File: src/rtl/mem_io_router_if.sv
// mem_io_router_if: CPU-side request bus plus data-memory and peripheral buses of the router.
interface mem_io_router_if #(
   parameter int DATA_W = 32,
   parameter int ADDR_W = 32,
   parameter int N_IO   = 4
);
   logic                   cpu_req;
   logic                   cpu_we;
   logic [ADDR_W-1:0]      cpu_addr;
   logic [DATA_W-1:0]      cpu_wdata;
   logic [DATA_W/8-1:0]    cpu_be;
   logic                   cpu_ready;
   logic [DATA_W-1:0]      cpu_rdata;
   logic                   cpu_err;
   logic                   m_en;
   logic                   m_we;
   logic [ADDR_W-1:0]      m_addr;
   logic [DATA_W-1:0]      m_wdata;
   logic [DATA_W/8-1:0]    m_be;
   logic [DATA_W-1:0]      m_rdata;
   logic [N_IO-1:0]        io_sel;
   logic                   io_we;
   logic [ADDR_W-1:0]      io_addr;
   logic [DATA_W-1:0]      io_wdata;
   logic [DATA_W/8-1:0]    io_be;
   logic [N_IO*DATA_W-1:0] io_rdata;
   logic [N_IO-1:0]        io_ack;
   modport slave (
      input  cpu_req, cpu_we, cpu_addr, cpu_wdata, cpu_be, m_rdata, io_rdata, io_ack,
      output cpu_ready, cpu_rdata, cpu_err, m_en, m_we, m_addr, m_wdata, m_be,
             io_sel, io_we, io_addr, io_wdata, io_be
   );
   modport master (
      output cpu_req, cpu_we, cpu_addr, cpu_wdata, cpu_be, m_rdata, io_rdata, io_ack,
      input  cpu_ready, cpu_rdata, cpu_err, m_en, m_we, m_addr, m_wdata, m_be,
             io_sel, io_we, io_addr, io_wdata, io_be
   );
endinterface

File: src/rtl/mem_io_router.sv
// mem_io_router: routes CPU loads/stores to data memory or one of N_IO acked peripheral channels.
module mem_io_router #(
   parameter int                DATA_W    = 32,
   parameter int                ADDR_W    = 32,
   parameter logic [ADDR_W-1:0] MEM_LOW   = 32'h0000_0000,
   parameter logic [ADDR_W-1:0] MEM_HIGH  = 32'h0000_FFFF,
   parameter int                N_IO      = 4,
   parameter logic [ADDR_W-1:0] IO_BASE   = 32'hFFFF_FC00,
   parameter int                IO_STRIDE = 16,
   parameter int                TIMEOUT   = 16
) (
   input logic             clk,
   input logic             rst,
   mem_io_router_if.slave  bus
);
   localparam int BW = DATA_W / 8;
   localparam int KW = N_IO > 1 ? $clog2(N_IO) : 1;
   localparam int SW = $clog2(IO_STRIDE);
   localparam int CW = $clog2(TIMEOUT);
   localparam logic [ADDR_W-1:0] OFF_MASK = ADDR_W'(IO_STRIDE - 1);
   typedef enum logic [2:0] {IDLE, MEM, MEM_RD, IO_WAIT, RESP} state_t;
   state_t            state, nxt;
   logic [CW-1:0]     cnt;
   logic              we_q, err_q;
   logic [ADDR_W-1:0] addr_q, off_q;
   logic [DATA_W-1:0] wdata_q, rdata_q;
   logic [BW-1:0]     be_q;
   logic [KW-1:0]     k_q;
   logic [ADDR_W-1:0] off, kw;
   logic              mem_hit, io_hit, bad, ack, tmo;
   // Offset-based range test avoids a constant compare when MEM_LOW is zero.
   assign off     = bus.cpu_addr - IO_BASE;
   assign kw      = off >> SW;
   assign mem_hit = (bus.cpu_addr - MEM_LOW) <= (MEM_HIGH - MEM_LOW);
   assign io_hit  = bus.cpu_addr >= IO_BASE && kw < ADDR_W'(N_IO);
   assign bad     = bus.cpu_addr[1:0] != 2'b00 || !(mem_hit || io_hit);
   assign ack     = bus.io_ack[k_q];
   assign tmo     = cnt == CW'(TIMEOUT - 1);
   always_ff @(posedge clk or posedge rst)
      if (rst) state <= IDLE;
      else state <= nxt;
   always_comb begin
      nxt = state;
      case (state)
         IDLE:    if (bus.cpu_req) nxt = bad ? RESP : mem_hit ? MEM : IO_WAIT;
         MEM:     nxt = we_q ? RESP : MEM_RD;
         MEM_RD:  nxt = RESP;
         IO_WAIT: if (ack || tmo) nxt = RESP;
         default: nxt = IDLE;
      endcase
   end
   always_ff @(posedge clk or posedge rst)
      if (rst) begin
         cnt     <= '0;
         we_q    <= 1'b0;
         err_q   <= 1'b0;
         addr_q  <= '0;
         off_q   <= '0;
         wdata_q <= '0;
         rdata_q <= '0;
         be_q    <= '0;
         k_q     <= '0;
      end else begin
         cnt <= state == IO_WAIT ? cnt + 1'b1 : '0;
         if (state == IDLE && bus.cpu_req) begin
            we_q    <= bus.cpu_we;
            addr_q  <= bus.cpu_addr;
            wdata_q <= bus.cpu_wdata;
            be_q    <= bus.cpu_be;
            k_q     <= kw[KW-1:0];
            off_q   <= off & OFF_MASK;
            err_q   <= bad;
            if (bad) rdata_q <= '0;
         end
         if (state == MEM_RD) rdata_q <= bus.m_rdata;
         // An ack in the expiry cycle still counts as a successful completion.
         if (state == IO_WAIT && ack) begin
            err_q <= 1'b0;
            if (!we_q) rdata_q <= bus.io_rdata[k_q*DATA_W +: DATA_W];
         end else if (state == IO_WAIT && tmo) begin
            err_q   <= 1'b1;
            rdata_q <= '0;
         end
      end
   assign bus.cpu_ready = state == RESP;
   assign bus.cpu_err   = state == RESP && err_q;
   assign bus.cpu_rdata = rdata_q;
   assign bus.m_en      = state == MEM;
   assign bus.m_we      = state == MEM && we_q;
   assign bus.m_addr    = addr_q;
   assign bus.m_wdata   = wdata_q;
   assign bus.m_be      = be_q;
   assign bus.io_sel    = state == IO_WAIT ? N_IO'(1) << k_q : '0;
   assign bus.io_we     = we_q;
   assign bus.io_addr   = off_q;
   assign bus.io_wdata  = wdata_q;
   assign bus.io_be     = be_q;
endmodule

File: src/flat_wrapper.sv
// flat-port wrapper written by rule: the top's interface ports become plain ports
module mem_io_router_flat 
#(
   parameter int                DATA_W    = 32,
   parameter int                ADDR_W    = 32,
   parameter logic [ADDR_W-1:0] MEM_LOW   = 32'h0000_0000,
   parameter logic [ADDR_W-1:0] MEM_HIGH  = 32'h0000_FFFF,
   parameter int                N_IO      = 4,
   parameter logic [ADDR_W-1:0] IO_BASE   = 32'hFFFF_FC00,
   parameter int                IO_STRIDE = 16,
   parameter int                TIMEOUT   = 16
)
  (clk, rst, bus_cpu_req, bus_cpu_we, bus_cpu_addr, bus_cpu_wdata, bus_cpu_be, bus_m_rdata, bus_io_rdata, bus_io_ack, bus_cpu_ready, bus_cpu_rdata, bus_cpu_err, bus_m_en, bus_m_we, bus_m_addr, bus_m_wdata, bus_m_be, bus_io_sel, bus_io_we, bus_io_addr, bus_io_wdata, bus_io_be);
  mem_io_router_if #(.DATA_W(DATA_W), .ADDR_W(ADDR_W), .N_IO(N_IO)) bus_i ();
  input logic clk;
  input logic rst;
  input wire logic [$bits(bus_i.cpu_req)-1:0] bus_cpu_req;
  input wire logic [$bits(bus_i.cpu_we)-1:0] bus_cpu_we;
  input wire logic [$bits(bus_i.cpu_addr)-1:0] bus_cpu_addr;
  input wire logic [$bits(bus_i.cpu_wdata)-1:0] bus_cpu_wdata;
  input wire logic [$bits(bus_i.cpu_be)-1:0] bus_cpu_be;
  input wire logic [$bits(bus_i.m_rdata)-1:0] bus_m_rdata;
  input wire logic [$bits(bus_i.io_rdata)-1:0] bus_io_rdata;
  input wire logic [$bits(bus_i.io_ack)-1:0] bus_io_ack;
  output wire logic [$bits(bus_i.cpu_ready)-1:0] bus_cpu_ready;
  output wire logic [$bits(bus_i.cpu_rdata)-1:0] bus_cpu_rdata;
  output wire logic [$bits(bus_i.cpu_err)-1:0] bus_cpu_err;
  output wire logic [$bits(bus_i.m_en)-1:0] bus_m_en;
  output wire logic [$bits(bus_i.m_we)-1:0] bus_m_we;
  output wire logic [$bits(bus_i.m_addr)-1:0] bus_m_addr;
  output wire logic [$bits(bus_i.m_wdata)-1:0] bus_m_wdata;
  output wire logic [$bits(bus_i.m_be)-1:0] bus_m_be;
  output wire logic [$bits(bus_i.io_sel)-1:0] bus_io_sel;
  output wire logic [$bits(bus_i.io_we)-1:0] bus_io_we;
  output wire logic [$bits(bus_i.io_addr)-1:0] bus_io_addr;
  output wire logic [$bits(bus_i.io_wdata)-1:0] bus_io_wdata;
  output wire logic [$bits(bus_i.io_be)-1:0] bus_io_be;
  assign bus_i.cpu_req = bus_cpu_req;
  assign bus_i.cpu_we = bus_cpu_we;
  assign bus_i.cpu_addr = bus_cpu_addr;
  assign bus_i.cpu_wdata = bus_cpu_wdata;
  assign bus_i.cpu_be = bus_cpu_be;
  assign bus_i.m_rdata = bus_m_rdata;
  assign bus_i.io_rdata = bus_io_rdata;
  assign bus_i.io_ack = bus_io_ack;
  assign bus_cpu_ready = bus_i.cpu_ready;
  assign bus_cpu_rdata = bus_i.cpu_rdata;
  assign bus_cpu_err = bus_i.cpu_err;
  assign bus_m_en = bus_i.m_en;
  assign bus_m_we = bus_i.m_we;
  assign bus_m_addr = bus_i.m_addr;
  assign bus_m_wdata = bus_i.m_wdata;
  assign bus_m_be = bus_i.m_be;
  assign bus_io_sel = bus_i.io_sel;
  assign bus_io_we = bus_i.io_we;
  assign bus_io_addr = bus_i.io_addr;
  assign bus_io_wdata = bus_i.io_wdata;
  assign bus_io_be = bus_i.io_be;
  mem_io_router #(.DATA_W(DATA_W), .ADDR_W(ADDR_W), .MEM_LOW(MEM_LOW), .MEM_HIGH(MEM_HIGH), .N_IO(N_IO), .IO_BASE(IO_BASE), .IO_STRIDE(IO_STRIDE), .TIMEOUT(TIMEOUT)) u_core (.clk(clk), .rst(rst), .bus(bus_i));
endmodule
File: config.mk
export PLATFORM = ihp-sg13g2
export DESIGN_NAME = mem_io_router_flat
export DESIGN_NICKNAME = d
export VERILOG_FILES = /design/src/rtl/mem_io_router_if.sv /design/src/rtl/mem_io_router.sv /design/src/flat_wrapper.sv
export SDC_FILE = /design/constraint.sdc
export NUM_CORES = 1
export LEC_CHECK = 0
export ABC_AREA = 1
export BUFFER_PORTS_ARGS = -buffer_cell sg13g2_buf_4
export CAP_MARGIN = 25
export CELL_PAD_IN_SITES_DETAIL_PLACEMENT = 1
export CELL_PAD_IN_SITES_GLOBAL_PLACEMENT = 1
export CORE_ASPECT_RATIO = 1.2
export CORE_UTILIZATION = 35
export CTS_BUF_LIST = sg13g2_buf_4 sg13g2_buf_8
export DETAILED_ROUTE_END_ITERATION = 16
export PLACE_DENSITY = 0.91
export REMOVE_ABC_BUFFERS = 1
export SLEW_MARGIN = 5
export SYNTH_ARGS = -nofsm -noshare
export SYNTH_HDL_FRONTEND = slang
export SYNTH_SLANG_ARGS = --single-unit
File: constraint.sdc
create_clock -name clk -period 2.6 [get_ports clk]
set_input_delay 0.26 -clock clk [delete_from_list [all_inputs] [get_ports clk]]
set_output_delay 0.26 -clock clk [all_outputs]
set_load 0.02 [all_outputs]
# Word-level counts from Yosys, hierarchy flattened
# Index checks and enable logic that the tools add are counted.
word_totals:
  ff_bits: 115
  input_bits: 236
  out_inout_bits: 177
  elab_cells: 58
classes:
  addsub: 2
  n_lt_le_gt_ge: 4
  n_eq_ne: 7
  shifts: 2
  n_mux: 19
  reduce_logical: 14
ops:
  columns: ["cell", "n"]
  rows:
  - ["$mux 32", 6]
  - ["$shiftx 128x8->32", 1]
  - ["$ge 32x32->1 const B", 1]
  - ["$le 32x16->1 const B", 1]
  - ["$sub 32x32->32 const B", 1]
  - ["$lt 28x3->1 const B", 1]
  - ["$mux 3", 4]
  - ["$pmux 3 s4", 1]
  - ["$mux 4", 2]
  - ["$eq 3x2->1 const B", 2]
  - ["$logic_and 1x1->1", 6]
  - ["$add 4x1->4 const B", 1]
  - ["$eq 4x4->1 const B", 1]
  - ["$mux 1", 4]
  - ["$shl 1x2->4 const A", 1]
  - ["$eq 3x1->1 const B", 1]
  - ["$eq 3x3->1 const B", 1]
  - ["$logic_not 3->1", 1]
  - ["$logic_or 1x1->1", 3]
  - ["$lt 2x3->1 const B", 1]
  - ["$reduce_bool 3->1", 1]
  - ["$bmux 1 s2", 1]
  - ["$mux 2", 1]
  - ["$ne 2x1->1 const B", 1]
  - ["other kinds (4)", 4]

# Longest topological paths before layout
# Gate-level depths: netlist of run 1.
depth:
  word_depth: 11
  depth_mapped: 14
  depth_no_buf: 11

# Worst setup path after synthesis of run 1
# OpenSTA, ideal clock, no wires.
synth_timing:
  path_kind: "reg2reg"
  from: "register u_core.bus.m_addr[5] (netlist name)"
  to: "register u_core.rdata_q[15] (netlist: u_core.bus.cpu_rdata[15])"
  setup_ps: 122
  t_arrival_ps: 1150
  required_time_ps: 2478
  setup_slack_ps: 1328
  path_stages_with_launch: 15
  n_path_buf: 4
  path_cell_list: "dfrbpq_1 > buf_8 > inv_4 > nor2_2 > buf_8 > nand2_1 > o21ai_1 > nor2_2 > nor2_2 > buf_8 > buf_16 > nand2_2 > nor2_2 > nor2b_1 > a21oi_2"
synth_rtl:
  columns: ["item", "line", "source"]
  rows:
  - ["end signal, assigned", "mem_io_router.sv:75", "if (state == MEM_RD) rdata_q <= bus.m_rdata;"]
  - ["end signal, assigned", "mem_io_router.sv:79", "if (!we_q) rdata_q <= bus.io_rdata[k_q*DATA_W +: DATA_W];"]
  - ["end, declared", "mem_io_router.sv:26", "logic [DATA_W-1:0] wdata_q, rdata_q;"]

==> reports/qor.yml, run 1 <==
yosys:
  syn_avg_cell_area_um2: 14.2
  synthCells: 882
  synth_seq_cells: 109
  synth_top_area_share: 0.427
  synth_ff_type: "dfrbpq_1"
  synth_cell_types: 26
  syn_area_mm2: 0.0125
  synth_area_leaders: "dfrbpq_1 (43%), nand2_1 (9.4%), nor2b_1 (8.1%)"
  seq_area_frac_synth: 0.427
  yosys.area.top_type: "dfrbpq_1"
  yosysWarnings: 1
worst_setup_path:
  start_kind: "flop"
  path_class: "flop to flop"
  cp-end-kind: "flop"
  cp.required_ns: 2.71
  critPathMaxFanout: 8
  r2r_slack_ns: 0.68
  crit_arrival_ns: 2.02
finish:
  final_area_mm2: 0.0183
  post-route-util: 0.520
  nets: 1515
  drive_gt1_frac: 0.374
  syn_to_final_growth_pct: 46.0
  antenna_cells: 0
power:
  ir_worst_vdd_v: 0.0207
  p_per_area_mw_per_mm2: 484
  p_leak_uw: 1.06
  power_uw: 8840
die:
  io_pins: 413
  rows: 54
  die-area_mm2: 0.0502
  tap_cells: 0
  core_mm2: 0.0351
  die_w_um: 208
  start_util: 0.356
  die_y_um: 242
timing:
  finalWorstSetupSlack_ns: 0.685
  fin_crit_ns: 1.92
  clock.fmax_mhz: 522
  setup_viol: 0
  drv_slew: 0
  hold_viol_final: 0
  period_share: 0.737
  finClkSkew_ns: 0.00467
  tns_ns: 0
  rsz0062_at_grt: "no"
  tightest_slew_ns: 0.498
  relSlewSlack: 0.801
  drv_fanout: 1
clock_tree:
  clock_path_buffers: 2
  ctsHoldBuffers: 0
  cts_resized: 0
  cts.sinks: 109
  root_buffer: "buf_8"
  clock_latency_ns: 0.23
  htree_levels: 4
  cts_setup_buffers: 0
  numCtsBuffers: 17
  clkSlewWorstSetupHoldPaths_ns: 0.04
  tritoncts: "built"
grt:
  grt_overflow: 0
  grt_antenna_before_repair: 0
  grt_use_total: 0.113
  grt_pass1_vias: 7547
  grt_max_degree: 17
  grt_pass1_wl_mm: 62.3
place:
  post-place-ws_ns: 0.682
  placed_cell_area_mm2: 0.0178
  dpl.hpwl_mm: 37.3
  place_congestion: 0.576
  portBuffers: 384
hold_path:
  hp-class: "input pin to flop"
route:
  drt_wl_total_mm: 43.6
  viasPerCell: 5.58
  via_count: 7140
  avgRoutedWirePerCell_um: 34.1
  ant_nets: 0
  firstDrtPassIters: 5
  initialDrtViolationCount: 510
  drcViolationCount: 0
run_status:
  failed_checks: "max-fanout violations"
  outcome: "finished, violations left"
job:
  max-cap-violations: 0
## cell usage in the layout (no fill, tap or decap)
| master | count |
|---|---|
| buf_4 | 385 |
| a21oi_2 | 20 |
| a21oi_1 | 92 |
| buf_8 | 17 |
| buf_1 | 78 |
| and3_1 | 1 |
| nor2b_1 | 111 |
| nand4_1 | 4 |
| inv_1 | 44 |
| nor2_2 | 26 |
| nand2_1 | 162 |
| nand2b_1 | 2 |
| nand2_2 | 22 |
| mux2_1 | 54 |
| nand3_1 | 21 |
| nor3_1 | 15 |
| inv_4 | 1 |
| nor2_1 | 63 |
| o21ai_1 | 9 |
| inv_2 | 1 |
| dfrbpq_1 | 109 |
| a22oi_1 | 6 |
| buf_2 | 7 |
| tielo | 28 |
| and2_1 | 2 |
## layout make-up
class	instances	area [um^2]
tie	28	203
inverter	43	241
sequential	109	5340
fill	2496	16800
timing repair buffer	470	6220
multi-input combinational	610	5830
clock inverter	3	16.3
clock buffer	17	401
## metrics by stage
stage / hold WS (ns) / instances
2_1_floorplan: 0.246 / 790
3_3_place_gp: 0.258 / 1260
3_5_place_dp: 0.269 / 1260
4_1_cts: 0.180 / 1280
5_1_grt: 0.166 / 1280
6_report: 0.199 / 1280
## registers in the layout, indices dropped and copies added, names as in the netlist
signal / count
u_core.bus.io_we: 1
u_core.k_q: 1
u_core.bus.io_be: 4
u_core.bus.io_wdata: 32
u_core.bus.m_addr: 31
u_core.err_q: 1
u_core.state: 3
u_core.bus.cpu_rdata: 32
u_core.cnt: 4
## critical path, cell delays in order, from the launching register on
cell,delay (ns)
dfrbpq_1,0.27
inv_4,0.06
nor2_2,0.14
nand2_1,0.10
o21ai_1,0.07
nor2_2,0.06
nor2_2,0.15
buf_1,0.21
buf_1,0.21
buf_1,0.22
nand2_1,0.10
nor2_1,0.07
nor2b_1,0.05
a21oi_1,0.08
## worst paths after layout
path                                      endpoint  cells after the start                  from
setup / recovery           u_core.bus.cpu_rdata[6]                     13  u_core.bus.m_addr[5]
hold / removal                u_core.bus.m_addr[5]                      3       bus_cpu_addr[5]
setup reg to reg           u_core.bus.cpu_rdata[6]                     13  u_core.bus.m_addr[5]
hold reg to reg                      u_core.cnt[0]                      1         u_core.cnt[0]
max in group asynchronous    u_core.bus.m_addr[10]                      5                   rst
min in group asynchronous  u_core.bus.io_wdata[30]                      2                   rst
## metal layers
layer	up-vias	GRT usage	routed length [um]
Metal1	3617	-	-
Metal4	0	0.00271	946
Metal2	3413	0.312	25900
Metal5	-	0	0
Metal3	110	0.155	16800
## kinds of logic (layout without fill, tap and decap cells)
group           after synthesis  after routing  synth area share
simple gates                429            429             0.286
buf+inv                     162            533             0.106
compound gates              127            127             0.102
flops                       109            109             0.427
mux                          54             54            0.0784
other cells                   1             28          0.000580
## synth_stat cells (14+ instances only)
master and count:
a21oi_1 92, nand2_1 162, buf_2 14, nor3_1 15, nor2_1 63, a21oi_2 20
mux2_1 54, nor2b_1 111, nor2_2 26, buf_1 92, nand3_1 21, dfrbpq_1 109
nand2_2 22, inv_1 41
## power breakdown
| group | internal [uW] | switching (uW) |
|---|---|---|
| Sequential | 3330 | 389 |
| Combinational | 1980 | 2230 |
| Clock | 481 | 428 |
| Total | 5790 | 3050 |
No activity file was read; power rests on OpenSTA's default activity.
==> run 2, diff against run 1 <==
CORE_UTILIZATION = 32   (was 35)
PLACE_DENSITY = 0.88   (was 0.91)
clock period = 1.5 ns   (was 2.6 ns; I/O delays follow)
==> run 2 against run 1 <==
  * The run still ends with max-fanout violations unresolved
  * Core utilization shrank 3.1 points
  * Count of clock-buffer cells in the layout is the same
  * Combinational power grew 76%
  * First-iteration DRC count shrank 29%
  * Clock power grew 76%
  * Non-clock buffer count grew 25
  * Setup slack lost 0.55 ns
  * Sequential share of layout area shrank 0.62 points
  * Critical path type unchanged
  * Largest cell class unchanged
==> reports/qor.yml, run 2 (synthesis results as in run 1) <==
run_status:
  outcome: "finished, violations left"
  failed_checks: "max-fanout violations"
grt:
  grt_overflow: 0  # unchanged
  grt_pass1_vias: 7619  # +0.95%
  grt_use_total: 0.103  # -0.0103
  grt_antenna_before_repair: 0  # unchanged
  grt_max_degree: 17  # unchanged
  grt_pass1_wl_mm: 61.5  # -1.3%
worst_setup_path:
  start_kind: "flop"
  r2r_slack_ns: 0.13  # -0.55 ns
  cp.required_ns: 1.61  # -1.10 ns
  critPathMaxFanout: 6  # -2
  reg2reg_depth: 10  # -3
  crit_arrival_ns: 1.48  # -0.54 ns
  cp-end-kind: "flop"
  path_class: "flop to flop"
timing:
  relSlewSlack: 0.890  # +0.0885
  setup_viol: 0  # unchanged
  tns_ns: 0  # unchanged
  drv_slew: 0  # unchanged
  drv_fanout: 1  # unchanged
  rsz0062_at_grt: "yes"
  fin_crit_ns: 1.37  # -0.548 ns
  tightest_slew_ns: 0.276  # -0.222 ns
  period_share: 0.912  # +0.175
  hold_viol_final: 0  # unchanged
  finClkSkew_ns: 0.00620  # +0.00153 ns
  holdWs_ns: 0.0757  # -0.123 ns
  clock.fmax_mhz: 731  # +40%
die:
  core_mm2: 0.0381  # +8.6%
  die-area_mm2: 0.0542  # +7.9%
  rows: 56  # +3.7%
  die_y_um: 252  # +3.9%
  tap_cells: 0  # unchanged
  io_pins: 413  # unchanged
  die_w_um: 215  # +3.8%
  start_util: 0.328  # -0.0283
clock_tree:
  clkSlewWorstSetupHoldPaths_ns: 0.04  # about the same
  numCtsBuffers: 17  # unchanged
  clock_path_buffers: 2  # unchanged
  ctsHoldBuffers: 0  # unchanged
  clock_latency_ns: 0.24  # about the same
  cts.sinks: 109  # unchanged
  htree_levels: 4  # unchanged
  cts_setup_buffers: 0  # unchanged
  cts_resized: 1  # +1
  tritoncts: "built"
  root_buffer: "buf_8"
route:
  drcViolationCount: 0  # unchanged
  firstDrtPassIters: 4  # -1
  initialDrtViolationCount: 364  # -29%
  drt_wl_total_mm: 43.1  # -1.2%
  viasPerCell: 5.41  # -3.1%
  avgRoutedWirePerCell_um: 33.0  # -3.1%
  via_count: 7055  # -1.2%
  ant_nets: 0  # unchanged
hold_path:
  hp-class: "input pin to flop"
  hold_path_depth: 3  # unchanged
place:
  placed_cell_area_mm2: 0.0182  # +2.2%
  dpl.hpwl_mm: 37.6  # +0.76%
  portBuffers: 384  # unchanged
  place_congestion: 0.576  # about the same
finish:
  syn_to_final_growth_pct: 49.2
  final_area_mm2: 0.0187  # +2.2%
  nets: 1540  # +1.7%
  layout_common_cells: "buf_4 (390), nand2_1 (162), nor2b_1 (111), dfrbpq_1 (108), a21oi_1 (92)"
  antenna_cells: 0  # unchanged
  final_common_cell: "buf_4"
  post-route-util: 0.490  # -0.0307
  drive_gt1_frac: 0.400  # +0.0258
power:
  ir_worst_vdd_v: 0.0117  # -44%
  power_uw: 15500  # +75%
  p_per_area_mw_per_mm2: 829  # +71%
  p_leak_uw: 1.24  # +17%
job:
  max-cap-violations: 0  # unchanged
-- run 2: power by group --
part	total [uW]	internal [uW]	switching (uW)
registers	6450	5770	676
logic	7420	3610	3810
clock network	1600	834	760
-- run 2: final timing paths --
check | startpoint | to
worst max-delay path | u_core.k_q[0] | u_core.bus.cpu_rdata[31]
worst min-delay path | bus_cpu_addr[4] | u_core.k_q[0]
worst max register to register | u_core.k_q[0] | u_core.bus.cpu_rdata[31]
worst min register to register | u_core.cnt[0] | u_core.cnt[0]
max in group asynchronous | rst | u_core.bus.m_addr[27]
min in group asynchronous | rst | u_core.bus.io_wdata[20]
-- run 2: metrics by stage --
step / setup slack [ns] / cells
after detailed placement: 0.00666 / 1285
after floorplan: -2.33 / 790
after global routing: -0.0782 / 1305
after global placement: 0.0876 / 1285
final: 0.132 / 1305
after CTS: 0.0323 / 1305
-- run 2: final cells by class --
type | count | area, um^2
Tie cell | 28 | 203
Timing Repair Buffer | 495 | 6620
Inverter | 43 | 243
Multi-Input combinational cell | 610 | 5840
Sequential cell | 109 | 5340
Fill cell | 2691 | 19400
Clock inverter | 3 | 16.3
Clock buffer | 17 | 401
-- run 2: metal layers --
layer / GRT usage / wire length (um)
Metal5: 0 / 0
Metal4: 0.00647 / 1770
Metal3: 0.142 / 16700
Metal2: 0.279 / 24600
-- run 2: critical path: stages, from the launching register on --
cell,delay (ns)
dfrbpq_1,0.27
nand2_1,0.12
o21ai_1,0.12
nor2_2,0.07
nor2_2,0.12
buf_1,0.15
buf_1,0.14
nand2_1,0.07
nor2_1,0.07
nor2b_1,0.04
a21oi_1,0.07
